$ cat config.mk
export PLATFORM = asap7
export DESIGN_NAME = bnn_frame_controller
export DESIGN_NICKNAME = d
export VERILOG_FILES = /design/src/rtl/bnn_ctrl_pkg.sv /design/src/rtl/bnn_frame_controller_byte_gap_timer.sv /design/src/rtl/bnn_frame_controller.sv
export SDC_FILE = /design/constraint.sdc
export NUM_CORES = 1
export LEC_CHECK = 0
export BUFFER_PORTS_ARGS = -buffer_cell BUFx2_ASAP7_75t_R
export CORE_UTILIZATION = 50
export CORNER = WC
export CTS_CLUSTER_SIZE = 28
export DETAILED_ROUTE_END_ITERATION = 10
export MAX_ROUTING_LAYER = M5
export PLACE_DENSITY = 0.77
export SYNTH_ARGS = -nofsm -noshare
export SYNTH_HDL_FRONTEND = slang
export SYNTH_SLANG_ARGS = --single-unit
export TNS_END_PERCENT = 5
$ cat constraint.sdc
# times in ps, capacitances in fF
create_clock -name clk -period 420 [get_ports clk]
set_input_delay 21 -clock clk [delete_from_list [all_inputs] [get_ports clk]]
set_output_delay 21 -clock clk [all_outputs]
set_load 2 [all_outputs]
$ cat src/rtl/bnn_ctrl_pkg.sv
// Shared constants and types for the BNN frame controller: opcodes, frame size,
// error-bit positions and the frame FSM state encoding.
package bnn_ctrl_pkg;

  localparam int IMG_BYTE_COUNT = 113;
  localparam int BYTE_TIMEOUT   = 20000;
  localparam int RESULT_W       = 4;
  localparam int IDX_W          = 7;

  localparam logic [7:0] OP_LOAD  = 8'hA1;
  localparam logic [7:0] OP_START = 8'hA2;
  localparam logic [7:0] OP_CLEAR = 8'hA3;

  localparam int ERR_BAD_CMD  = 0;
  localparam int ERR_TIMEOUT  = 1;
  localparam int ERR_BUSY     = 2;
  localparam int ERR_CHECKSUM = 3;

  localparam logic [IDX_W-1:0] LAST_IDX = IDX_W'(IMG_BYTE_COUNT - 1);
  // Index value at which the trailing checksum byte is expected.
  localparam logic [IDX_W-1:0] CSUM_IDX = IDX_W'(IMG_BYTE_COUNT);

  typedef enum logic [1:0] {
    ST_IDLE  = 2'd0,
    ST_LOAD  = 2'd1,
    ST_INFER = 2'd2,
    ST_DONE  = 2'd3
  } frame_state_t;

  function automatic logic is_opcode(input logic [7:0] b);
    return (b == OP_LOAD) || (b == OP_START) || (b == OP_CLEAR);
  endfunction

endpackage

$ cat src/rtl/bnn_frame_controller_byte_gap_timer.sv
// Inter-byte gap counter: counts enabled cycles since the last clear and flags
// the cycle in which the TIMEOUT-th idle cycle completes.
module byte_gap_timer #(
  parameter int TIMEOUT = 20000
) (
  input  logic clk,
  input  logic rst,
  input  logic clear,
  input  logic enable,
  output logic expired
);

  localparam int CW = $clog2(TIMEOUT + 1);

  logic [CW-1:0] count;

  // Count saturates at the expiry point; the owner leaves the waiting state anyway.
  always_ff @(posedge clk) begin
    if (rst || clear) begin
      count <= '0;
    end else if (enable && !expired) begin
      count <= count + CW'(1);
    end
  end

  assign expired = enable && (count == CW'(TIMEOUT - 1));

endmodule

$ cat src/rtl/bnn_frame_controller.sv
// Command/frame sequencer between the SPI byte receiver and the BNN core.
// Optional trailing-XOR image checksum is enabled by defining IMG_CHECKSUM_EN.
module bnn_frame_controller
  import bnn_ctrl_pkg::*;
(
  input  logic                clk,
  input  logic                rst,
  input  logic [7:0]          spi_rx_data,
  input  logic                spi_byte_valid,
  output logic                byte_taken,
  output logic                rx_enable,
  output logic                img_wr_en,
  output logic [IDX_W-1:0]    img_wr_addr,
  output logic [7:0]          img_wr_data,
  output logic                bnn_start,
  input  logic                bnn_done,
  input  logic [RESULT_W-1:0] bnn_result,
  output logic [RESULT_W-1:0] result_digit,
  output logic                result_valid,
  output logic                img_loaded,
  output logic [3:0]          err_flags,
  output frame_state_t        fsm_state
);

  frame_state_t     state;
  frame_state_t     state_next;
  logic [IDX_W-1:0] idx;
  logic [3:0]       err_q;

  logic cmd_byte;
  logic op_load;
  logic op_start;
  logic op_clear;
  logic op_bad;
  logic start_ok;
  logic start_refused;
  logic load_byte;
  logic payload_byte;
  logic load_end;
  logic load_good;
  logic busy_drop;
  logic infer_done;
  logic gap_clear;
  logic gap_enable;
  logic gap_expired;
  logic timeout;

  // Handshake: spi_byte_valid is a one-cycle offer with no backpressure; the byte
  // is consumed exactly when byte_taken is high in that same cycle, otherwise lost.
  assign cmd_byte      = byte_taken && (state == ST_IDLE);
  assign op_load       = cmd_byte && (spi_rx_data == OP_LOAD);
  assign op_start      = cmd_byte && (spi_rx_data == OP_START);
  assign op_clear      = cmd_byte && (spi_rx_data == OP_CLEAR);
  assign op_bad        = cmd_byte && !is_opcode(spi_rx_data);
  assign start_ok      = op_start && img_loaded;
  assign start_refused = op_start && !img_loaded;
  assign load_byte     = byte_taken && (state == ST_LOAD);
  assign busy_drop     = spi_byte_valid && ((state == ST_INFER) || (state == ST_DONE));
  assign infer_done    = (state == ST_INFER) && bnn_done;

`ifdef IMG_CHECKSUM_EN
  logic [7:0] csum;

  always_ff @(posedge clk) begin
    if (rst || op_load) begin
      csum <= '0;
    end else if (payload_byte) begin
      csum <= csum ^ spi_rx_data;
    end
  end

  assign payload_byte = load_byte && (idx != CSUM_IDX);
  assign load_end     = load_byte && (idx == CSUM_IDX);
  assign load_good    = (spi_rx_data == csum);
`else
  assign payload_byte = load_byte;
  assign load_end     = load_byte && (idx == LAST_IDX);
  assign load_good    = 1'b1;
`endif

  // An accepted byte clears the gap counter in the same cycle, so it beats expiry.
  assign gap_enable = (state == ST_LOAD);
  assign gap_clear  = byte_taken || (state != ST_LOAD);
  assign timeout    = gap_expired && !byte_taken;

  byte_gap_timer #(
    .TIMEOUT (BYTE_TIMEOUT)
  ) u_gap_timer (
    .clk     (clk),
    .rst     (rst),
    .clear   (gap_clear),
    .enable  (gap_enable),
    .expired (gap_expired)
  );

  always_ff @(posedge clk) begin
    if (rst) begin
      state <= ST_IDLE;
    end else begin
      state <= state_next;
    end
  end

  always_comb begin
    state_next = state;
    case (state)
      ST_IDLE: begin
        if (op_load) begin
          state_next = ST_LOAD;
        end else if (start_ok) begin
          state_next = ST_INFER;
        end
      end
      ST_LOAD: begin
        if (load_end || timeout) begin
          state_next = ST_IDLE;
        end
      end
      ST_INFER: begin
        if (bnn_done) begin
          state_next = ST_DONE;
        end
      end
      ST_DONE: begin
        state_next = ST_IDLE;
      end
      default: begin
        state_next = ST_IDLE;
      end
    endcase
  end

  always_comb begin
    rx_enable  = (state == ST_IDLE) || (state == ST_LOAD);
    byte_taken = spi_byte_valid && rx_enable;
    fsm_state  = state;
    err_flags  = err_q;
  end

  always_ff @(posedge clk) begin
    if (rst) begin
      idx          <= '0;
      img_wr_en    <= 1'b0;
      img_wr_addr  <= '0;
      img_wr_data  <= '0;
      bnn_start    <= 1'b0;
      result_digit <= '0;
      result_valid <= 1'b0;
      img_loaded   <= 1'b0;
      err_q        <= '0;
    end else begin
      img_wr_en <= payload_byte;
      bnn_start <= start_ok;

      if (payload_byte) begin
        img_wr_addr <= idx;
        img_wr_data <= spi_rx_data;
        idx         <= idx + IDX_W'(1);
      end

      if (op_load) begin
        idx          <= '0;
        img_loaded   <= 1'b0;
        result_valid <= 1'b0;
      end

      if (timeout) begin
        idx                <= '0;
        img_loaded         <= 1'b0;
        err_q[ERR_TIMEOUT] <= 1'b1;
      end

      if (load_end) begin
        img_loaded <= load_good;
        if (!load_good) begin
          err_q[ERR_CHECKSUM] <= 1'b1;
        end
      end

      if (op_bad || start_refused) begin
        err_q[ERR_BAD_CMD] <= 1'b1;
      end

      if (busy_drop) begin
        err_q[ERR_BUSY] <= 1'b1;
      end

      if (op_clear) begin
        err_q        <= '0;
        img_loaded   <= 1'b0;
        result_valid <= 1'b0;
      end

      if (infer_done) begin
        result_digit <= bnn_result;
        result_valid <= 1'b1;
      end
    end
  end

endmodule
## Word level (Yosys, flattened, before mapping)

Index checks and enable logic that the tools add are counted.

| storage, ports and cells | value |
|---|---|
| register bits | 50 |
| input bits | 16 |
| output and inout port bits | 31 |
| word-level logic and storage cells | 70 |

| cells by class | value |
|---|---|
| add/subtract/negate cells | 2 |
| eq/ne operators | 12 |
| mux-type cells | 10 |
| reductions and logical operators | 33 |

Operator list:

| cell | count |
|---|---|
| == test 8 bit (second input constant) | 3 |
| adder 15 x 1 -> 15 bit (second input constant) | 1 |
| == test 15 bit (second input constant) | 1 |
| logical AND 1 bit | 15 |
| logical OR 1 bit | 8 |
| two-way mux 2 bit | 4 |
| case mux 2 bit (4 select lines) | 1 |
| adder 7 x 1 -> 7 bit (second input constant) | 1 |
| == test 7 bit (second input constant) | 1 |
| nonzero test 3 bit | 2 |
| two-way mux 1 bit | 5 |
| == test 2 bit (second input constant) | 2 |
| zero test 1 bit | 4 |
| != test 2 bit (second input constant) | 2 |
| != test 3 bit (second input constant) | 1 |
| AND reduction 3 bit | 1 |
| OR reduction 3 bit | 1 |
| == test 2 x 1 -> 1 bit (second input constant) | 1 |
| zero test 2 bit | 1 |
| != test 2 x 1 -> 1 bit (second input constant) | 1 |
| OR reduction 2 bit | 1 |

## Depth between registers and ports, before layout

Gate-level depths: netlist of run 1.

| logic depth | value |
|---|---|
| depth in word-level cells | 9 |
| depth in mapped cells | 8 |
| gate-level depth less buffers | 5 |

## Cells and area by module

From an unflattened synthesis of run 1, not the netlist that was laid out.

| unflattened totals | value |
|---|---|
| cells, all modules | 282 |
| area, all modules | 35.254 um^2 |

By module, submodules not included:

| module | times used | cells each | area each (um^2) | seq. area each (um^2) |
|---|---|---|---|---|
| bnn_frame_controller | 1 | 204 | 24.699 | 10.206 |
| byte_gap_timer | 1 | 78 | 10.556 | 4.374 |

## Worst setup path after synthesis of run 1

Ideal clock, no wire load.

| path | value |
|---|---|
| kind | register -> register |
| start point | reg u_gap_timer.count[0] |
| end point | reg u_gap_timer.count[11] |
| library setup time | 27.3 ps |
| arrival | 419.3 ps |
| required time | 392.7 ps |
| setup slack | -26.6 ps |
| stages on the path, launching flop included | 8 |
| path buffers | 2 |
| period minus slack after synthesis | 446.6 ps |
| cell sequence | DFFHQNx1 OR4x1 OR5x1 BUFx3 OR3x1 NAND2x1 OA211x2 BUFx3 |

| between the ends | value |
|---|---|
| cells in the longest elaborated chain, start to end | 4 |
| elaborated cells on any way between the ends | 5 |
| classes of those cells | 1 x add/sub; 1 x eq/ne; 3 x reduce/logical |

RTL lines:

| what | line | source |
|---|---|---|
| start, declared | bnn_frame_controller_byte_gap_timer.sv:15 | `logic [CW-1:0] count;` |
| start signal, assigned | bnn_frame_controller_byte_gap_timer.sv:22 | `count <= count + CW'(1);` |
| branches (longest 4 deep; another with adder 15 x 1 -> 15 bit) | - |  |

Several ways; the timed one is not identified.
A chain may end at the register's enable or synchronous reset.

## Worst setup path after layout of run 1

| path | value |
|---|---|
| start point | reg u_gap_timer.count[5] |
| end point | reg u_gap_timer.count[14] |

Same word-level chain as after synthesis.

==> results.md, run 1 <==
- The flow ran to the end, and the final reports show no timing, DRC or antenna violations.
- The internal portion of the total power is around 0.16 mW.
- The beginning of the worst hold path is rst.
- The tightest slew margin relative to the limit is 57.3%.
- The endpoint class of the critical path is a register.
- From left edge to right edge, the die measures 10.2 microns.
- The sequential area share after synthesis is 43.0%.
- For the worst-skew pair, the clock arrives at the later sink with an insertion delay of about 86 ps.
- The critical path class is reg2reg.
- The post-synthesis async set-or-reset flop share is 0%.
- The global routing usage summed across all routing layers is 9.18%.
- The total cell area at the placement stage is 37.9 sq um.
- The final layout contains 346 nets.
- The post-DP HPWL is 420 microns.
- The net count after synthesis is 287.
- Registers are responsible for 56.7% of the overall power.
- The proportion of power drawn by the clock network is 37.3%.
- Summed over all nets, the switching power comes to 0.0401 mW.
- The family of cells with the greatest summed delay on the critical path is simple AND/OR/NAND/NOR gates.
- For this run, the number of Yosys warnings is 1.
- Once layout is done, the placed cells without fillers occupy just over 40 sq um.
- The critical path goes through OR4x1 > OR5x1 > OR4x1 > XNOR2x1 > AND2x4.
- The final route contains 2354 vias.
- In this run, synthesis produced a sequential element count of 50.
- The DRC violation count after routing is 0.
- Clock tree synthesis selected as its root buffer the cell BUFx2.
- The critical path's most frequent cell is OR4x1.
- The final number of setup-violating endpoints is 0.
- Counting distinct cell types in the post-synthesis netlist gives 27.
- The total leakage power is 562 nW.
- The maximum clock frequency is 2450 MHz.
- Dividing the detail-routed wire length by the instance count gives 1.47 microns.
- The weighted congestion at the end of routability-driven global placement is 0.537.
- The worst vdd rail ir drop is 1.95 mV.
- In this run the standard cell core region covers 66.5 sq um.
- TritonCTS created 5 clock buffers.
- The first global-routing pass estimated 959 microns of wire.
- For this run, the number of standard cells in the final layout without fillers is 391.
- Summing all multi-input logic gate instances after layout gives 15.1 sq um.
- The number of H-tree levels is 2.
- The worst reg2reg path startpoint is u_gap_timer.count[5]$_SDFFE_PP0P_.
- The reported max-cap violation count is 0.
- The routed via count divided by cell count is about 6.0.
- The number of sinks driven by the clock tree is 50.
- On the worst path, the slowest cell contributes a delay of 100 ps.
- The total power divided by cell area is 4810 nW/um^2.
- Setup repair after global routing could not meet its margin everywhere.
- The count of endpoints failing hold in the final timing report was 0.
- The worst path needs 407 ps of the cycle, external delays included.
- After detailed routing, the total wire length is 575 microns.
- From bottom edge to top edge, the die measures around 10 microns.
- On the final layout, the worst clock skew is 10.9 ps.
- The slowest library cell on the worst path is OR5x1.
- The fill cell total of the finished layout is 357.
- The kind of path behind the tightest hold check is in2reg.
- Relative to the synthesized area, the layout overhead comes to 20.7%.
- Dividing the synthesized area by the synthesized cell count gives ~0.13 sq um.
- In this run switching power makes up 20.4% of total power.
- Of all nets on the critical path, the largest fanout is 7.
- The buffer depth of the longest clock path is 2.
- The largest net degree at the start of global routing is 26.
- The total count of max-transition violations in the final report came to 0.
- STA classifies the critical path startpoint as a register.
- The required time of the critical path is roughly 490 ps.
- The register clock-pin slew on the reported worst setup and hold paths is 65 ps.
- For this configuration, the core starts out at a cell density of between 50% and 60%.
- The share of cells above drive strength 1 is 44.4%.
- The floorplan has 30 rows.
- The beginning of the critical path is u_gap_timer.count[5]$_SDFFE_PP0P_.
- The post-route fraction of the period consumed by the critical path is 97.0%.
- The sequential cells in the finished layout cover a total of 14.6 sq um.
- TritonCTS built the clock tree.
- The number of global-route vias before repair is 2307.
- Summing every instance area after synthesis gives 33.9 sq um.
- Together, buffers and inverters on the worst path number 0.
- The first routing iteration left 34 violations.
- During I/O placement, the number of pins put on the boundary was between 40 and 50.
- The number of diodes added for antenna fixing is 0.
- The sum of overflow across all layers after global routing is 0.
- The floorplan step defined a die boundary enclosing 105 sq um.
- The actual transition at the worst max-transition pin is approximately 140 ps.
- The detail route stage leaves a number of antenna-violating nets equal to 0.
- The count of buffers added on input and output ports is 45.
- The total placed cells including tap cells is between 300 and 400.
- The most used flip-flop cell after synthesis is DFFHQNx1.
- The critical path data arrival time is 474 ps.
- The combinational power share is 6.0%.
- The pre-antenna-repair detailed-routing pass consisted of 2 iterations.
- In the synthesized netlist, the number of instances is 271.
==> cells in the final DEF, fill, tap and decap left out <==
cell	Yosys	layout
AND2x2	9	9
AND2x4	1	1
AND3x1	10	10
AND4x1	4	4
AND5x1	3	1
AND5x2	0	2
AO21x1	3	3
AOI211x1	1	1
AOI21x1	6	6
BUFx10	0	1
BUFx2	33	91
BUFx24	0	1
BUFx3	3	1
BUFx4	0	1
BUFx4f	0	1
DFFHQNx1	50	50
INVx1	40	40
INVx2	2	2
NAND2x1	27	27
NOR2x1	5	5
NOR3x1	3	3
OA211x2	23	23
OA21x2	5	5
OAI21x1	10	10
OR2x2	4	4
OR3x1	13	13
OR4x1	5	5
OR5x1	4	4
TIELOx1	1	1
XNOR2x1	1	1
XNOR2x2	3	3
XOR2x2	2	2
==> final cells by class <==
cell class              count  share of cell area, %
multi-input cells         142                   37.0
well taps                  60                   4.27
clock buffers               8                   2.74
repair buffers             88                   15.8
tie cells                   1                  0.107
inverters                  42                   4.56
flip-flops and latches     50                   35.6
==> per-layer routing <==
layer | wire length [microns] | vias up | GRT usage, %
M3 | 279 | 99 | 14.4
M4 | 45 | 23 | 2.44
M5 | 20 | 0 | 2.42
M1 | - | 985 | -
M6 | 0 | 0 | -
M7 | 0 | - | -
M2 | 229 | 1247 | 15.0
==> registers in the layout (all words and copies together), names as in the netlist <==
| signal | cells |
|---|---|
| img_wr_data | 8 |
| idx | 7 |
| img_wr_en | 1 |
| err_flags | 3 |
| result_valid | 1 |
| result_digit | 4 |
| img_wr_addr | 7 |
| img_loaded | 1 |
| bnn_start | 1 |
| u_gap_timer.count | 15 |
| fsm_state | 2 |
==> final timing paths <==
path                                                           end  slack [ps]  cells after the start
worst max-delay path            u_gap_timer.count[14]$_SDFFE_PP0P_          13                      5
worst min-delay path                     result_valid$_SDFFE_PP0P_           4                      4
worst max register to register  u_gap_timer.count[14]$_SDFFE_PP0P_          13                      5
worst min register to register           err_flags[1]$_SDFFE_PP0P_          79                      1
==> power by group through the flow <==
stage               clock network, mW  registers, mW  logic (mW)
CTS                            0.0745          0.112      0.0116
global placement                    0          0.116     0.00942
global route                   0.0771          0.112      0.0125
floorplan                           0          0.116     0.00630
detailed placement                  0          0.116     0.00939
finish                         0.0734          0.112      0.0119
==> metrics by stage <==
stage          utilization (%)  setup slack, ps  hold WS, ps  power, mW  TNS (ps)
6_report                  61.6             12.6         4.19      0.197         0
5_1_grt                   61.6            -1.35        0.114      0.201     -1.35
4_1_cts                   61.0             5.33       0.0413      0.198         0
3_5_place_dp              57.0             7.84         54.9      0.126         0
3_3_place_gp              57.0             15.8         55.2      0.126         0
2_1_floorplan                -            -26.6         43.7      0.123     -57.3
==> what timing repair did <==
| item | in CTS | in global routing |
|---|---|---|
| resized for setup | 1 | 2 |
| endpoints found under the setup margin | 1 | 4 |
| setup buffers | 1 | 1 |
| pin swaps | 1 | 2 |
| endpoints found under the hold margin | 14 | 2 |
| hold buffers | 18 | 2 |
==> worst register-to-register path: cells and delay by family, from the launching register on <==
kind / cells / stage delay, ps
AND/OR/NAND/NOR: 4 / 267
XOR/XNOR: 1 / 24
flip-flops: 1 / 100
==> cell usage after synthesis, types with 5 or more instances <==
cell       n  area share, %
DFFHQNx1  50             43
INVx1     40            5.2
BUFx2     33            7.1
NAND2x1   27            7.0
OA211x2   23            7.9
OR3x1     13            3.4
AND3x1    10            2.6
OAI21x1   10            3.4
AND2x2     9            2.3
AOI21x1    6            2.1
NOR2x1     5            1.3
OA21x2     5            1.5
OR4x1      5            1.5
==> kinds of logic (layout without fill, tap and decap cells) <==
kind of cell / count (synthesis) / in the layout / share of synthesized area [%]
flip-flops: 50 / 50 / 43.0
buffers and inverters: 78 / 138 / 13.4
AO/OA/AOI/OAI: 48 / 48 / 16.2
AND/OR/NAND/NOR: 88 / 88 / 24.5
XOR/XNOR: 6 / 6 / 2.88
other: 1 / 1 / 0.129
Power figures use the tool's default switching activity.
==> run 2: changes to the inputs <==
Settings changed: CORE_MARGIN set to 3.
==> run 2 against run 1 <==
  * Critical path depth stayed put
  * Sequential share of layout area is 0.089 points higher
  * Clock skew hardly changed
  * Register-to-register slack worse by 8 ps
  * Total power fell by 2.1%
  * Die area is 93% higher
  * Clock power down 6.0%
  * Flip-flop and latch count unchanged
  * Largest power group unchanged
==> results.md, run 2 (synthesized netlist as in run 1, its figures left out) <==
- The routed via count divided by cell count is 5.92 (-1.6%).
- The tightest slew margin relative to the limit was 57.8% (+0.53 points).
- The number of H-tree levels is 2 (unchanged).
- The post-route setup TNS is 0 ps (unchanged).
- The count of standard-cell rows is 29 (-3.3%).
- The share of cells above drive strength 1 came to 44.9% (+0.50 points).
- The number of flip-flops under the largest register name was 15 (unchanged).
- The count of endpoints failing hold in the final timing report is 0 (unchanged).
- The buffers plus inverters on the worst setup path is 0 (unchanged).
- The setup slack of the most critical reg-to-reg path came to 4 ps (-8 ps).
- The initial core utilization is 52.8% (+1.8 points).
- The largest registers in the layout are u_gap_timer.count (15), img_wr_data (8).
- The total of buffers placed on input and output ports came to 45 (unchanged).
- The routed via count came to 2322 (-1.4%).
- STA classifies the critical path startpoint as a register.
- The sum of overflow across all layers after global routing is 0 (unchanged).
- The signal on the critical path passes through OR4x1 > OR5x1 > OR4x1 > XNOR2x1 > AND2x4.
- The depth of the critical timing path with buffers and inverters included is 5 (unchanged).
- The wire length on M4 was 69 microns (+53%).
- The area of the die is 203 sq um (+93%).
- The M2 layer wirelength in the final routing is 270 microns (+18%).
- The register clock-pin slew on the reported worst setup and hold paths came to 68 ps (+4 ps).
- The total wire length after detailed routing is 674 microns (+17%).
- The worst vdd rail ir drop came to 1.59 mV (-18%).
- The number of diodes added for antenna fixing is 0 (unchanged).
- The setup slack after placement is 2.52 ps (-5.32 ps).
- The most numerous cell type found on the critical path is OR4x1.
- The family of cells with the greatest summed delay on the critical path is simple AND/OR/NAND/NOR gates.
- The number of top-level design ports is 47 (unchanged).
- The critical path data arrival time was 484 ps (+10 ps).
- The worst setup path is of the reg2reg kind.
- The DRC violation count after routing is 0 (unchanged).
- The vertical extent of the die is 14.2 microns (+39%).
- The worst-case reg-to-reg path depth is 5 (unchanged).
- The buffer depth of the longest clock path came to 2 (unchanged).
- The detailed router's first-iteration violation count is 32 (-5.9%).
- The first-pass GRT wire length came to 1.05 mm (+9.7%).
- The final critical-path setup slack is 4.20 ps (-8.41 ps).
- The maximum clock frequency came to 2410 MHz (-2.0%).
- The biggest cell delay along the critical path is 105 ps (+5 ps).
- The reg-to-reg critical path endpoint is u_gap_timer.count[14]$_SDFFE_PP0P_.
- The layout net count is 349 (+0.87%).
- The total count of max-transition violations in the final report is 0 (unchanged).
- The worst setup path is captured at a register.
- u_gap_timer.count holds more flip-flops than any other register.
- The detailed-router iteration count before antenna repair is 5 (+3).
- The largest fanout of any net on the critical path is 7 (unchanged).
- TritonCTS built the clock tree.
- The total cell area at the placement stage is 38.0 sq um (+0.23%).
- The fill cell total of the finished layout is 323 (-9.5%).
- The number of buffers created by CTS is 5 (unchanged).
- The worst-case clock skew is 10.9 ps (+0.0151 ps).
- The largest net degree at the start of global routing is 26 (unchanged).
- The reported max-cap violation count is 0 (unchanged).
- The cell area after layout is 40.9 sq um (-0.25%).
- The weighted congestion at the end of routability-driven global placement was 0.599 (+11%).
- The number of global-route vias before repair is 2210 (-4.2%).
- The placeable core region came to 64.3 sq um (-3.3%).
- The global routing usage summed across all routing layers is 5.23% (-4.0 points).
- The required time of the critical path is 488 ps (about the same).
- The post-DP HPWL is 516 microns (+23%).
- The area growth from synthesis to layout is 20.4%.
- The count of nets left with antenna violations after detail routing is 0 (unchanged).
- The power after layout is 0.193 mW (-2.1%).
- The post-route fraction of the period consumed by the critical path is 99.0% (+2.0 points).
- Setup repair after global routing could not meet its margin everywhere.
- The amount of wire on M3 after detailed routing came to 303 microns (+8.6%).
- The final instance count without filler cells came to 392 (+0.26%).
- The total leakage power was 561 nW (about the same).
- The worst hold path depth is 4 (unchanged).
- The slowest stage of the critical path belongs to the cell OR5x1.
- In this run the most critical hold path is launched from rst.
- The later-pin clock latency in the skew report is 87 ps (about the same).
- The total power divided by cell area came to 4720 nW/um^2 (-1.8%).
- The actual transition at the worst max-transition pin is 135 ps (-1.70 ps).
- The total placed cells including tap cells is 361 (unchanged).
- Leaving out fill and tap cells, the most frequent cells in the layout are BUFx2, DFFHQNx1, INVx1.
- Leaving out fill and tap cells, the most frequent cell in the layout is BUFx2.
- The wire length per cell after detailed routing was 1.72 microns (+17%).
- The worst register-to-register path begins at u_gap_timer.count[7]$_SDFFE_PP0P_.
- The flow ran to the end, and the final reports show no timing, DRC or antenna violations.
- The minimum clock period is 416 ps (+8.41 ps).
- The number of sinks driven by the clock tree is 50 (unchanged).
- The endpoint of the worst hold path is fsm_state[0]$_SDFFE_PP0P_.
- The buffer cell driving the clock tree root is BUFx2.
- The die boundary width is 14.2 microns (+39%).
- The final number of setup-violating endpoints came to 0 (unchanged).
- The kind of path behind the tightest hold check is in2reg.
-- run 2: power by group --
group          leakage [nW]  internal (mW)  switching [mW]  total (mW)
sequential              126          0.111        0.000329       0.112
combinational           417        0.00580         0.00594      0.0122
clock                  18.6         0.0332          0.0357      0.0690
-- run 2: per-stage QoR --
| step | hold slack, ps | utilization, % |
|---|---|---|
| 2_1_floorplan | 43.7 | - |
| 3_3_place_gp | 55.0 | 59.1 |
| 3_5_place_dp | 55.3 | 59.1 |
| 4_1_cts | 0.574 | 63.2 |
| 5_1_grt | 1.13 | 63.6 |
| 6_report | 4.31 | 63.6 |
-- run 2: area by class of cell --
cell class / instances / area (sq um) / area share, %
clock buffer: 7 / 0.919 / 2.25
multi-input combinational: 142 / 15.0 / 36.7
timing repair buffer: 91 / 6.66 / 16.3
tie: 1 / 0.0437 / 0.107
sequential: 50 / 14.6 / 35.7
inverter: 42 / 1.87 / 4.57
tap: 58 / 1.69 / 4.14
clock inverter: 1 / 0.117 / 0.286
-- run 2: worst min-delay path, delay by kind of cell --
| kind | cells | cell delay (ps) |
|---|---|---|
| buf+inv | 3 | 84 |
| compound gates | 1 | 14 |
-- run 2: worst max-delay path by stage --
stage / startpoint / end / slack, ps
floorplan: u_gap_timer.count[0]$_SDFFE_PP0P_ / u_gap_timer.count[11]$_SDFFE_PP0P_ / -27
global placement: u_gap_timer.count[3]$_SDFFE_PP0P_ / fsm_state[1]$_SDFFE_PP0P_ / 16
detailed placement: u_gap_timer.count[3]$_SDFFE_PP0P_ / fsm_state[1]$_SDFFE_PP0P_ / 3
finish: u_gap_timer.count[7]$_SDFFE_PP0P_ / u_gap_timer.count[14]$_SDFFE_PP0P_ / 4
global route: u_gap_timer.count[7]$_SDFFE_PP0P_ / u_gap_timer.count[14]$_SDFFE_PP0P_ / -6
CTS: u_gap_timer.count[3]$_SDFFE_PP0P_ / fsm_state[1]$_SDFFE_PP0P_ / 2
-- run 2: what timing repair did --
item | CTS | global route
hold buffers | 20 | 2
endpoints found under the setup margin | 1 | 3
resized for setup | 1 | 1
gates cloned | 0 | 0
setup buffers | 0 | 1
endpoints found under the hold margin | 16 | 2
pin swaps | 1 | 2
-- run 2: per-layer routing --
| layer | track usage (%) | part of all wire (%) |
|---|---|---|
| M5 | 1.27 | 4.5 |
| M2 | 8.60 | 40 |
| M4 | 1.84 | 10 |
| M3 | 7.83 | 45 |
| M6 | - | 0 |
| M7 | - | 0 |
==> run 3: changes to the inputs <==
Settings changed: ABC_CLOCK_PERIOD_IN_PS set to 420, CELL_PAD_IN_SITES_DETAIL_PLACEMENT set to 1, CELL_PAD_IN_SITES_GLOBAL_PLACEMENT set to 1, CORE_UTILIZATION 50 to 30, PLACE_DENSITY 0.77 to 0.62.
==> run 3 against run 2 <==
  * Clock-buffer cell count stayed put
  * Non-clock buffer count is 4 higher
  * Combinational power grew 3%
  * Register-to-register slack improved by 6 ps
  * Total power decreased by 11%
  * Fmax is 1.5% higher
  * Critical path depth unchanged
  * Critical path type unchanged
==> results.md, run 3 (synthesized netlist as in run 1, its figures left out) <==
- The largest net degree at the start of global routing is 26 (unchanged).
- The area of the multi-input gates was 15.0 sq um (about the same).
- The minimum clock period is 410 ps (-6.17 ps).
- The post-DP HPWL is 578 microns (+12%).
- The weighted congestion at the end of routability-driven global placement came to 0.580 (-3.3%).
- The beginning of the critical path is u_gap_timer.count[6]$_SDFFE_PP0P_.
- The number of H-tree levels is 2 (unchanged).
- The total wire length after detailed routing is 777 microns (+15%).
- The routed via count is 2385 (+2.7%).
- The post-route setup TNS is 0 ps (unchanged).
- The count of nets left with antenna violations after detail routing came to 0 (unchanged).
- The worst-case clock skew is 9.52 ps (-1.41 ps).
- The first-pass GRT wire length is 1.21 mm (+15%).
- The actual transition at the worst max-transition pin is 140 ps (+4.51 ps).
- The run finished with clean final reports.
- The number of buffers created by CTS is 5 (unchanged).
- The top cell types in the final layout, fill and taps aside, are BUFx2, DFFHQNx1, INVx1.
- The count of standard-cell rows came to 38 (+31%).
- The post-route fraction of the period consumed by the critical path was 97.5% (-1.5 points).
- The final instance count without filler cells is 414 (+5.6%).
- The critical path data arrival time came to 485 ps (about the same).
- Setup repair after global routing could not meet its margin everywhere.
- The largest fanout of any net on the critical path is 7 (unchanged).
- The detailed-router iteration count before antenna repair came to 2 (-3).
- The fill cell total of the finished layout was 682 (+110%).
- The buffer depth of the longest clock path is 2 (unchanged).
- The register clock-pin slew on the reported worst setup and hold paths is 68 ps (about the same).
- The number of diodes added for antenna fixing is 0 (unchanged).
- The setup path with the least slack is of type reg2reg.
- The largest registers in the layout are u_gap_timer.count (15), img_wr_data (8).
- The buffer cell driving the clock tree root is BUFx2.
- The worst-case reg-to-reg path depth is 5 (unchanged).
- The maximum clock frequency came to 2440 MHz (+1.5%).
- The TritonCTS clock tree is built.
- The share of cells above drive strength 1 is 45.3% (+0.36 points).
- The required time of the critical path is 495 ps (+7 ps).
- The final critical-path setup slack was 10.4 ps (+6.17 ps).
- The worst hold path depth is 3 (-1).
- The total count of max-transition violations in the final report is 0 (unchanged).
- The number of sinks driven by the clock tree is 50 (unchanged).
- The DRC violation count after routing is 0 (unchanged).
- In this run the critical register-to-register path is launched from u_gap_timer.count[6]$_SDFFE_PP0P_.
- The worst vdd rail ir drop is 1.59 mV (+0.37%).
- The number of flip-flops under the largest register name is 15 (unchanged).
- The layout net count is 353 (+1.1%).
- The reported max-cap violation count is 0 (unchanged).
- The number of global-route vias before repair came to 2355 (+6.6%).
- The kind of path behind the tightest hold check is in2reg.
- The final number of setup-violating endpoints is 0 (unchanged).
- The utilization of the core after routing is 37.9% (-26 points).
- The detailed router's first-iteration violation count is 55 (+72%).
- The beginning of the worst hold path is spi_rx_data[0].
- The total placed cells including tap cells is 382 (+5.8%).
- The tightest slew margin relative to the limit is 56.4% (-1.4 points).
- The setup slack after placement is 10.9 ps (+8.38 ps).
- The largest register by flop count is u_gap_timer.count.
- The total leakage power is 556 nW (-1.0%).
- The startpoint type of the worst setup path is a register.
- The synthesis-to-finish area growth is 21.3%.
- The vertical extent of the die came to 16.6 microns (+17%).
- The area of the die is 277 sq um (+37%).
- The sum of overflow across all layers after global routing came to 0 (unchanged).
- The count of endpoints failing hold in the final timing report came to 0 (unchanged).
- The cell area after layout is 41.2 sq um (+0.82%).
- The initial core utilization is 31.3% (-22 points).
- The later-pin clock latency in the skew report was 87 ps (about the same).
- Leaving out fill and tap cells, the most frequent cell in the layout is BUFx2.
- The sequential cell area in the final layout is 14.6 sq um (unchanged).
- The die boundary width is 16.6 microns (+17%).
- The global routing usage summed across all routing layers is 4.37% (-0.86 points).
- The wire length per cell after detailed routing is 1.88 microns (+9.2%).
- The total power divided by cell area is 4190 nW/um^2 (-11%).
- The number of top-level design ports is 47 (unchanged).
- The total of buffers placed on input and output ports came to 45 (unchanged).
- The total cell area at the placement stage is 38.7 sq um (+1.9%).
- The routed via count divided by cell count is 5.76 (-2.7%).
- The placeable core region is 109 sq um (+69%).
- The endpoint class of the critical path is a register.
## run 3: report_power, final
part | switching, mW | internal [mW] | leakage [nW]
logic | 0.00625 | 0.00597 | 423
clock network | 0.0341 | 0.0140 | 7.66
registers | 0.000326 | 0.111 | 126
## run 3: repair_timing
| item | CTS | global route |
|---|---|---|
| hold endpoints to repair | 17 | 0 |
| endpoints found under the setup margin | 0 | 2 |
| setup buffers | 0 | 2 |
| gates resized for setup | 0 | 1 |
| hold buffers | 22 | 0 |
## run 3: per-layer routing
| layer | GRT usage (%) | wire length (microns) |
|---|---|---|
| M7 | - | 0 |
| M6 | - | 0 |
| M5 | 0.960 | 23 |
| M4 | 1.24 | 49 |
| M3 | 6.52 | 358 |
| M2 | 7.56 | 345 |
## run 3: stage by stage
| stage | power [mW] | hold WS (ps) |
|---|---|---|
| floorplan | 0.123 | 43.7 |
| global placement | 0.126 | 55.8 |
| detailed placement | 0.126 | 57.9 |
| CTS | 0.174 | 4.26 |
| global route | 0.178 | 0.456 |
| finish | 0.172 | 8.91 |
## run 3: final cells by class
| class | count | share of cell area [%] |
|---|---|---|
| clock buffers | 7 | 1.24 |
| clock inverters | 1 | 0.177 |
| inverters | 42 | 4.53 |
| multi-input cells | 142 | 36.3 |
| flip-flops and latches | 50 | 35.4 |
| well taps | 76 | 5.38 |
| tie cells | 1 | 0.106 |
| repair buffers | 95 | 16.8 |
## run 3: path summary, 6_finish.rpt
path                                        endpoint  slack [ps]
setup / recovery  u_gap_timer.count[14]$_SDFFE_PP0P_          10
hold / removal           img_wr_data[0]$_SDFFE_PP0P_           9
setup reg to reg  u_gap_timer.count[14]$_SDFFE_PP0P_          10
hold reg to reg            err_flags[1]$_SDFFE_PP0P_          77
## run 3: critical path, cell delays in order, from the launching register on
cell and delay [ps]:
DFFHQNx1 100, OR4x1 61, OR5x1 104, OR4x1 79, XNOR2x1 24, AND2x4 30
